### src/rtl/packet_pkg.sv
// Shared definitions for the option-packet byte assembler and the downstream packet register.
package packet_pkg;

    localparam int unsigned DATASIZE  = 224;
    localparam int unsigned NBYTES    = DATASIZE / 8;
    localparam logic [7:0]  SYNC_BYTE = 8'hA5;

    typedef enum logic [1:0] {
        IDLE    = 2'd0,
        COLLECT = 2'd1,
        HOLD    = 2'd2,
        ISSUE   = 2'd3
    } asm_state_t;

    // Field positions inside the packet, most significant field first
    localparam int unsigned SPTPRICE_MSB   = 223;
    localparam int unsigned SPTPRICE_LSB   = 192;
    localparam int unsigned STRIKE_MSB     = 191;
    localparam int unsigned STRIKE_LSB     = 160;
    localparam int unsigned RATE_MSB       = 159;
    localparam int unsigned RATE_LSB       = 128;
    localparam int unsigned VOLATILITY_MSB = 127;
    localparam int unsigned VOLATILITY_LSB = 96;
    localparam int unsigned TIME_R_MSB     = 95;
    localparam int unsigned TIME_R_LSB     = 64;
    localparam int unsigned OTYPE_MSB      = 63;
    localparam int unsigned OTYPE_LSB      = 32;
    localparam int unsigned TIMET_MSB      = 31;
    localparam int unsigned TIMET_LSB      = 0;

    typedef struct packed {
        logic [31:0] sptprice;
        logic [31:0] strike;
        logic [31:0] rate;
        logic [31:0] volatility;
        logic [31:0] time_r;
        logic [31:0] otype;
        logic [31:0] timet;
    } option_pkt_t;

endpackage

### src/rtl/packet_assembler_timer.sv
// byte_timeout_timer: saturating idle-clock counter; expired flags TIMEOUT_CYCLES-1 clocks without a clear.
module byte_timeout_timer #(
    parameter int unsigned TIMEOUT_CYCLES = 100000
) (
    input  logic clock,
    input  logic reset,
    input  logic clear,
    output logic expired
);

    localparam int unsigned CW = (TIMEOUT_CYCLES > 2) ? $clog2(TIMEOUT_CYCLES) : 1;
    localparam logic [CW-1:0] LAST = CW'(TIMEOUT_CYCLES - 1);

    logic [CW-1:0] count;
    logic [CW-1:0] count_next;

    // Saturate at LAST so a long silence never wraps back to a non-expired value
    always_comb begin
        count_next = count;
        if (clear)
            count_next = '0;
        else if (count != LAST)
            count_next = count + CW'(1);
    end

    always_ff @(posedge clock) begin
        if (reset) begin
            count   <= '0;
            expired <= 1'b0;
        end else begin
            count   <= count_next;
            expired <= (count_next == LAST);
        end
    end

endmodule

### src/rtl/packet_assembler.sv
// Frames SYNC_BYTE-delimited byte stream into one DATASIZE-bit packet and hands it downstream.
// Optional trailing XOR checksum byte enabled by defining PKT_CHECKSUM_EN.
module packet_assembler #(
    parameter int unsigned DATASIZE       = packet_pkg::DATASIZE,
    parameter logic [7:0]  SYNC_BYTE      = packet_pkg::SYNC_BYTE,
    parameter int unsigned TIMEOUT_CYCLES = 100000
) (
    input  logic                clock,
    input  logic                reset,
    input  logic                byte_valid,
    input  logic [7:0]          byte_in,
    input  logic                hasUnusedData,
    output logic [DATASIZE-1:0] outD,
    output logic                en,
    output logic                busy,
    output logic                error,
    output logic                overrun
);

    localparam int unsigned NBYTES = DATASIZE / 8;
    localparam int unsigned CNT_W  = $clog2(NBYTES + 1);
    localparam logic [CNT_W-1:0] LAST_IDX = CNT_W'(NBYTES - 1);

    localparam logic [1:0] ST_IDLE    = 2'(packet_pkg::IDLE);
    localparam logic [1:0] ST_COLLECT = 2'(packet_pkg::COLLECT);
    localparam logic [1:0] ST_HOLD    = 2'(packet_pkg::HOLD);
    localparam logic [1:0] ST_ISSUE   = 2'(packet_pkg::ISSUE);

`ifdef PKT_CHECKSUM_EN
    // Full-width store: the packet is complete before the checksum byte arrives
    localparam int unsigned SR_W = DATASIZE;
    localparam logic [CNT_W-1:0] CHK_IDX = CNT_W'(NBYTES);
    logic [7:0] chk, chk_next;
`else
    localparam int unsigned SR_W = DATASIZE - 8;
`endif

    logic [1:0]          state, state_next;
    logic [SR_W-1:0]     sr, sr_next;
    logic [DATASIZE-1:0] shifted;
    logic [DATASIZE-1:0] outd_next;
    logic [CNT_W-1:0]    count, count_next;
    logic                en_next, error_next, overrun_next, busy_next;
    logic                timer_clear, timer_expired;

`ifdef PKT_CHECKSUM_EN
    assign shifted = {sr[DATASIZE-9:0], byte_in};
`else
    assign shifted = {sr, byte_in};
`endif

    // Timer only runs while collecting; any accepted byte restarts it
    assign timer_clear = (state != ST_COLLECT) || byte_valid;

    byte_timeout_timer #(
        .TIMEOUT_CYCLES (TIMEOUT_CYCLES)
    ) u_timer (
        .clock   (clock),
        .reset   (reset),
        .clear   (timer_clear),
        .expired (timer_expired)
    );

    always_comb begin
        state_next   = state;
        sr_next      = sr;
        count_next   = count;
        outd_next    = outD;
        en_next      = 1'b0;
        error_next   = 1'b0;
        overrun_next = 1'b0;
`ifdef PKT_CHECKSUM_EN
        chk_next     = chk;
`endif
        case (state)
            ST_IDLE: begin
                if (byte_valid && byte_in == SYNC_BYTE) begin
                    state_next = ST_COLLECT;
                    count_next = '0;
`ifdef PKT_CHECKSUM_EN
                    chk_next   = '0;
`endif
                end
            end
            ST_COLLECT: begin
                // A byte arriving on the expiry cycle takes priority over the timeout
                if (byte_valid) begin
`ifdef PKT_CHECKSUM_EN
                    if (count == CHK_IDX) begin
                        if (byte_in == chk) begin
                            outd_next  = sr;
                            state_next = ST_HOLD;
                        end else begin
                            error_next = 1'b1;
                            state_next = ST_IDLE;
                        end
                    end else begin
                        sr_next    = shifted;
                        count_next = count + CNT_W'(1);
                        chk_next   = chk ^ byte_in;
                    end
`else
                    sr_next    = shifted[SR_W-1:0];
                    count_next = count + CNT_W'(1);
                    if (count == LAST_IDX) begin
                        outd_next  = shifted;
                        state_next = ST_HOLD;
                    end
`endif
                end else if (timer_expired) begin
                    error_next = 1'b1;
                    state_next = ST_IDLE;
                end
            end
            ST_HOLD: begin
                overrun_next = byte_valid;
                if (!hasUnusedData) begin
                    state_next = ST_ISSUE;
                    en_next    = 1'b1;
                end
            end
            ST_ISSUE: begin
                overrun_next = byte_valid;
                state_next   = ST_IDLE;
            end
            default: state_next = ST_IDLE;
        endcase
        busy_next = (state_next != ST_IDLE);
    end

    always_ff @(posedge clock) begin
        if (reset) begin
            state   <= ST_IDLE;
            sr      <= '0;
            count   <= '0;
            outD    <= '0;
            en      <= 1'b0;
            busy    <= 1'b0;
            error   <= 1'b0;
            overrun <= 1'b0;
`ifdef PKT_CHECKSUM_EN
            chk     <= '0;
`endif
        end else begin
            state   <= state_next;
            sr      <= sr_next;
            count   <= count_next;
            outD    <= outd_next;
            en      <= en_next;
            busy    <= busy_next;
            error   <= error_next;
            overrun <= overrun_next;
`ifdef PKT_CHECKSUM_EN
            chk     <= chk_next;
`endif
        end
    end

endmodule

### config.mk
export PLATFORM = ihp-sg13g2
export DESIGN_NAME = packet_assembler
export DESIGN_NICKNAME = d
export VERILOG_FILES = /design/src/rtl/packet_pkg.sv /design/src/rtl/packet_assembler_timer.sv /design/src/rtl/packet_assembler.sv
export SDC_FILE = /design/constraint.sdc
export NUM_CORES = 1
export LEC_CHECK = 0
export BUFFER_PORTS_ARGS = -buffer_cell sg13g2_buf_2
export CAP_MARGIN = 20
export CORE_MARGIN = 18
export CORE_UTILIZATION = 52
export DETAILED_ROUTE_END_ITERATION = 10
export PLACE_DENSITY_LB_ADDON = 0.1
export SYNTH_ARGS = -nofsm -noshare
export SYNTH_HDL_FRONTEND = slang
export SYNTH_SLANG_ARGS = --single-unit
### constraint.sdc
create_clock -name clock -period 1.05 [get_ports clock]
set_input_delay 0.0525 -clock clock [delete_from_list [all_inputs] [get_ports clock]]
set_output_delay 0.0525 -clock clock [all_outputs]
set_load 0.005 [all_outputs]
==> metrics.md, run 1 <==
| Metric | Value |
|---|---|
| Status | finished, violations left |
| Failing checks | fanout limit, setup timing |
| Largest net degree at the start of global routing | 17 |
| Metal2 WL | approximately 46,000 µm |
| Seq pwr share | between 50% and 60% |
| Worst-path clk slew | around 20 ps |
| Global-route wire length before repair | approximately 120,000 µm |
| Crit Path Max Fanout | 8 |
| Clock share of power | around 40% |
| Fin Hold WS | 200.2 ps |
| Num tapcells | 0 |
| Die Y | ~300 µm |
| Synth cell types | 31 |
| Post-DP Area | 45,250 µm² |
| Layout Nets | slightly above 3,000 |
| Worst hold path class | primary input to register |
| CTS sink cnt | between 400 and 500 |
| Critical Path AT | around 1500 ps |
| Area delta synth->final | 50.08% |
| Internal power | between 30,000 and 40,000 µW |
| Max-cap violations | 0 |
| Final Power | 41,570 µW |
| Seq cells post-synth | between 400 and 500 |
| Top area cells in the synthesized netlist | dfrbpq_1, nand2_1, a21oi_1 |
| Total Routing Usage GR | 10.38% |
| Commonest cells in the synthesized netlist | nand2_1, dfrbpq_1, a21oi_1 |
| WL/cell | 26.71 µm |
| Antenna Nets Post-Route | 0 |
| RD Place Congestion | 0.4954 |
| CTS tree | done |
| Comb power frac | under 10% |
| Final min period | 1192 ps |
| Startpoint Class | register |
| RSZ-0062 raised after global routing | true |
| Critical path endpoint category | register |
| Remaining global-route overflow | 0 |
| XOR/XNOR share of the synthesized area | less than 1% |
| Most common cell in the netlist | nand2_1 |
| Slew Viols, Final | 0 |
| Core region area | around 72,000 µm² |
| Max-fanout violation count | 1 |
| Die area | between 90,000 and 100,000 µm² |
| Req. time, crit path | about 1300 ps |
| H-tree levels | 4 |
| Synth Flop Type | dfrbpq_1 |
| Yosys top cell area share | between 60% and 70% |
| Slew HR | between 80% and 90% |
| DR iter-0 viols | between 700 and 800 |
| Finished Core Util | 78.69% |
| Detailed Place HPWL | between 50,000 and 60,000 µm |
| Sequential area share after synthesis | between 60% and 70% |
| Compound-gate portion of the synthesized area | about 12% |
| Vias in the first global route | between 15,000 and 20,000 |
| Buffers on Ports | about 240 |
| Chip width | 306.2 µm |
| Mean Syn Cell Area | 18.35 µm² |
| Worst vdd ir | between 15 and 20 mV |
| Main combinational cell family by area after synthesis | simple AND/OR/NAND/NOR gates |
| Final Hold Vio Count | 0 |
| Worst skew pair latency | ~400 ps |
| DRC viols | 0 |
| Kind of critical path | register to register |
| PnR worst setup slack | -142.4 ps |
| Starting Density | 52.43% |
| Metal4 Wirelength | 2292 µm |
| Via density | between 5 and 6 |
| Antenna Cells | 0 |
| Initial antenna violation count | 0 |
| Mapped Cells | 2,069 |
| Clock buffer depth | 3 |
| CTS buffer count | 76 |
| Share of layout cells above drive strength 1 | 50.08% |
| Max Clk Rate | between 0.8 and 0.9 GHz |
| Fillers | about 2,600 |
| Design area | 56,970 µm² |
| Clock root buffer | buf_8 |
| Post-synthesis mux area share | less than 1% |
| I/O pins | 240 |
| Num rows | between 70 and 80 |
| Setup TNS | -23,240 ps |
| Cell Pwr Density | 729.8 nW/µm² |
| Leak pwr | roughly 1.5 µW |
| Post-synthesis simple-gate area fraction | about 20% |
| Tcrit/Tclk final | 113.6% |
| Worst-margin pin slew | roughly 320 ps |
| Switching part of the total | ~14% |
| Psw | between 5000 and 6000 µW |
| # setup viols final | around 400 |
| Routed WL | 82,490 µm |
| Vias | ~17,000 |
| Clk_skew | about 5.7 ps |
| WL Metal3 | about 34,000 µm |
| Synth Cell Area | between 30,000 and 40,000 µm² |
| Area leader, netlist | dfrbpq_1 |
| First drt pass iteration count | 5 |
| Syn. warnings | 1 |
## cell usage in the layout, fill, tap and decap left out, types with 2 or more instances in the layout
cell type	synthesis	routed
xor2_1	12	12
buf_8	11	69
xnor2_1	6	6
dfrbpq_1	469	462
nor4_2	2	5
dfrbpq_2	0	7
nand2b_1	6	6
nand4_1	6	6
a21oi_1	351	70
or2_1	4	3
nor2b_1	3	3
buf_4	22	14
inv_1	9	8
nor2_1	20	18
nand3_1	9	9
buf_2	55	287
nor4_1	6	3
tiehi	1	469
nand2_2	163	568
buf_1	52	122
nor3_2	1	4
and4_1	2	2
and2_1	4	3
dlygate4sd3_1	0	14
buf_16	18	204
nand2_1	728	323
a21oi_2	100	381
nor2_2	1	3
## worst paths after layout
path / from / endpoint / slack (ps) / cells after the start
hold reg to reg: u_timer.expired / error / 270 / 2
setup reg to reg: count[3] / outD[195] / -140 / 8
setup / recovery: count[3] / outD[195] / -140 / 8
hold / removal: hasUnusedData / en / 200 / 3
## per-layer routing
| metal | track usage, % | up-vias | part of all wire, % |
|---|---|---|---|
| Metal3 | 16.32 | 301 | 42 |
| Metal2 | 25.96 | 7515 | 56 |
| Metal1 | - | 8700 | - |
| Metal4 | 0.2138 | 0 | 2.8 |
| Metal5 | 0 | - | 0 |
## power groups by stage
stage / Sequential [µW] / Clock, µW / Combinational (µW)
2_1_floorplan: 24400 / 0 / 319
3_3_place_gp: 24400 / 0 / 510
3_5_place_dp: 24400 / 0 / 526
4_1_cts: 24200 / 16800 / 578
5_1_grt: 24200 / 17400 / 756
6_report: 24200 / 16700 / 685
## stage by stage
step | std cells | setup slack, ps
CTS | 3051 | -138.3
detailed placement | 2941 | -532.9
finish | 3089 | -142.4
floorplan | 2537 | 5.262
global route | 3089 | -228.3
global placement | 2934 | -153.3
## timing repair
action | in CTS | in global routing
endpoints found under the setup margin | 345 | 455
resized for setup | 302 | 731
hold buffers | 14 | 0
setup buffers | 17 | 44
cloned | 0 | 0
pin swaps | 45 | 215
hold endpoints to repair | 21 | 0
## sequential cells by signal, indices dropped and copies added, names as in the netlist
register / count
u_timer.expired: 1
overrun: 1
outD: 224
sr: 216
busy: 1
state: 2
u_timer.count: 17
count: 5
error: 1
en: 1
## cell families after synthesis
logic type,Yosys count
buffers and inverters,168
and+or+nand+nor,960
muxes,1
DFF,469
AOI/OAI and AO/OA,452
other,1
xor gates and xnor gates,18
## critical path, stage by stage (launching register included)
cell and delay [ps]:
dfrbpq_2 190, nand2_2 60, nor4_2 160, and2_2 210, buf_16 120, buf_16 90
buf_16 80, nand2_2 70, a21oi_2 90
## cell type report
type,count,area (µm²),area share [%]
Tie cell,469,3404,5.975
Sequential cell,469,22990,40.35
Multi-Input combinational cell,1431,15710,27.58
Clock buffer,82,3676,6.453
Timing Repair Buffer,628,11130,19.53
Inverter,10,61.69,0.1083
No activity file was read; power rests on OpenSTA's default activity.
==> run 2: changes to the inputs <==
Settings changed: CORE_UTILIZATION 52 to 53, CTS_BUF_LIST set to sg13g2_buf_8.
==> metrics.md, run 2 (synthesis gave the netlist of run 1 again) <==
| Metric | Value |
|---|---|
| Clk_skew | roughly 9.5 ps |
| PnR worst setup slack | -148.0 ps |
| Detailed Place HPWL | between 50,000 and 60,000 µm |
| Post-DP Area | roughly 45,000 µm² |
| Reg-to-reg startpoint | count[3] |
| Clock root buffer | buf_8 |
| Clock buffer depth | 3 |
| Design area | between 50,000 and 60,000 µm² |
| Slew Viols, Final | 0 |
| DR iter-0 viols | a little under 900 |
| CTS sink cnt | 469 |
| Hold Path Cell Cnt | 3 |
| Most frequent cells in the layout | nand2_2, tiehi, dfrbpq_1 |
| DR top layer | Metal4 |
| Critical path endpoint category | register |
| Global-route wire length before repair | about 120,000 µm |
| WL/cell | about 26 µm |
| FF+latch area | between 20,000 and 25,000 µm² |
| Req. time, crit path | roughly 1300 ps |
| Cell Pwr Density | between 600 and 700 nW/µm² |
| Vias | ~17,000 |
| Buffers on Ports | around 240 |
| Max reg flops | between 200 and 250 |
| Fillers | 2,522 |
| Crit path max-delay family | buffers and inverters |
| Max incr delay on CP | between 150 and 200 ps |
| Reg2Reg Depth | 9 |
| First drt pass iteration count | 5 |
| Worst-margin pin slew | between 200 and 300 ps |
| Leak pwr | about 1.4 µW |
| Via density | 5.322 |
| Layout Nets | between 3,000 and 4,000 |
| Max-cap violations | 0 |
| Metal4 Wirelength | ~1300 µm |
| Bufs and invs on worst path | 4 |
| Share of layout cells above drive strength 1 | between 50% and 60% |
| Max-fanout violation count | 1 |
| Routed WL | 81,860 µm |
| Num rows | 70 |
| Final Hold Vio Count | 0 |
| Final min period | 1198 ps |
| Vias in the first global route | 17,100 |
| H-tree levels | 4 |
| Critical path's slowest cell | dfrbpq_2 |
| Status | finished, violations left |
| Worst vdd ir | 24.46 mV |
| Die Y | around 300 µm |
| Antenna Nets Post-Route | 0 |
| RD Place Congestion | about 0.53 |
| Leading cell type in the layout, fill and taps excluded | nand2_2 |
| Metal2 WL | approximately 47,000 µm |
| Area delta synth->final | 49.73% |
| Die area | roughly 90,000 µm² |
| RSZ-0062 raised after global routing | true |
| Num tapcells | 0 |
| Remaining global-route overflow | 0 |
| Chip width | roughly 300 µm |
| CTS buffer count | 76 |
| Finished Core Util | 80.34% |
| Worst hold path class | primary input to register |
| Multi-input logic area | 16,320 µm² |
| Antenna Cells | 0 |
| Largest net degree at the start of global routing | 17 |
| Startpoint Class | register |
| Top flop regs | outD x224, sr x216, u_timer.count x17 |
| Kind of critical path | register to register |
| Worst r2r dst | outD[183] |
| Worst-path clk slew | ~30 ps |
| I/O pins | 240 |
| Worst skew pair latency | 350 ps |
| Biggest register | outD |
| Initial antenna violation count | 0 |
| Core region area | about 71,000 µm² |
| Max Clk Rate | roughly 0.83 GHz |
| Critical Path AT | roughly 1400 ps |
| Total Routing Usage GR | around a tenth |
| Slew HR | 89.18% |
| Starting Density | between 50% and 60% |
| Failing checks | fanout limit, setup timing |
| Hold Crit Endpoint | sr[10] |
| CTS tree | done |
| CP Cell Sequence | nand2_2, nor4_2, buf_2, nand2_2, buf_8, buf_16, buf_8, nand2_1, a21oi_1 |
| Crit Path Max Fanout | 7 |
| # setup viols final | ~460 |
| WL Metal3 | 33,280 µm |
| Tcrit/Tclk final | 114.1% |
| DRC viols | 0 |
| Worst hold start | reset |
| Flop-to-flop setup slack | -150 ps |
run 2: final cells by class:
class                   count  share of cell area (%)
flip-flops and latches    469                   40.45
clock buffers              82                   3.403
tie cells                 469                   5.989
repair buffers            652                   21.35
inverters                  10                  0.1022
multi-input cells        1431                   28.71
run 2: worst reg2reg max path: stages (launching register included):
cell and delay [ps]:
dfrbpq_2 190, nand2_2 60, nor4_2 160, buf_2 130, nand2_2 120, buf_8 130, buf_16 100, buf_8 80
nand2_1 40, a21oi_1 70
run 2: worst max path at each step:
stage	start	endpoint	slack, ps	cells after the start
2_1_floorplan	u_timer.count[1]	u_timer.expired	5	5
3_3_place_gp	count[4]	outD[145]	-150	9
3_5_place_dp	state[0]	sr[77]	-230	9
4_1_cts	count[0]	outD[57]	-150	9
5_1_grt	count[3]	outD[167]	-220	9
6_report	count[3]	outD[183]	-150	9
run 2: per-stage QoR:
stage               instances  setup WS, ps  total power (µW)  TNS, ps  hold slack, ps
floorplan                2537         5.262             24720        0           120.2
global placement         2946        -153.0             24890   -31420           262.0
detailed placement       2948        -234.6             24890   -47410           260.7
CTS                      3067        -151.6             34990   -33100           37.29
global route             3113        -223.1             35820   -74680           30.76
finish                   3113        -148.0             35040   -38360           56.35
run 2: layer usage:
metal | vias up | GRT usage (%)
Metal5 | - | 0
Metal4 | 0 | 0.07833
Metal3 | 224 | 16.09
Metal2 | 7594 | 26.33
Metal1 | 8749 | -
run 2: repair_timing:
item                                    in CTS  in global routing
setup buffers                               29                 52
resized for setup                          586                685
endpoints found under the setup margin     445                465
hold buffers                                 9                  0
hold endpoints to repair                    17                  0
pin swaps                                  207                260
run 2: power breakdown:
group,switching [µW],internal (µW)
clock network,4510,5740
registers,0.308,24200
logic,500,132
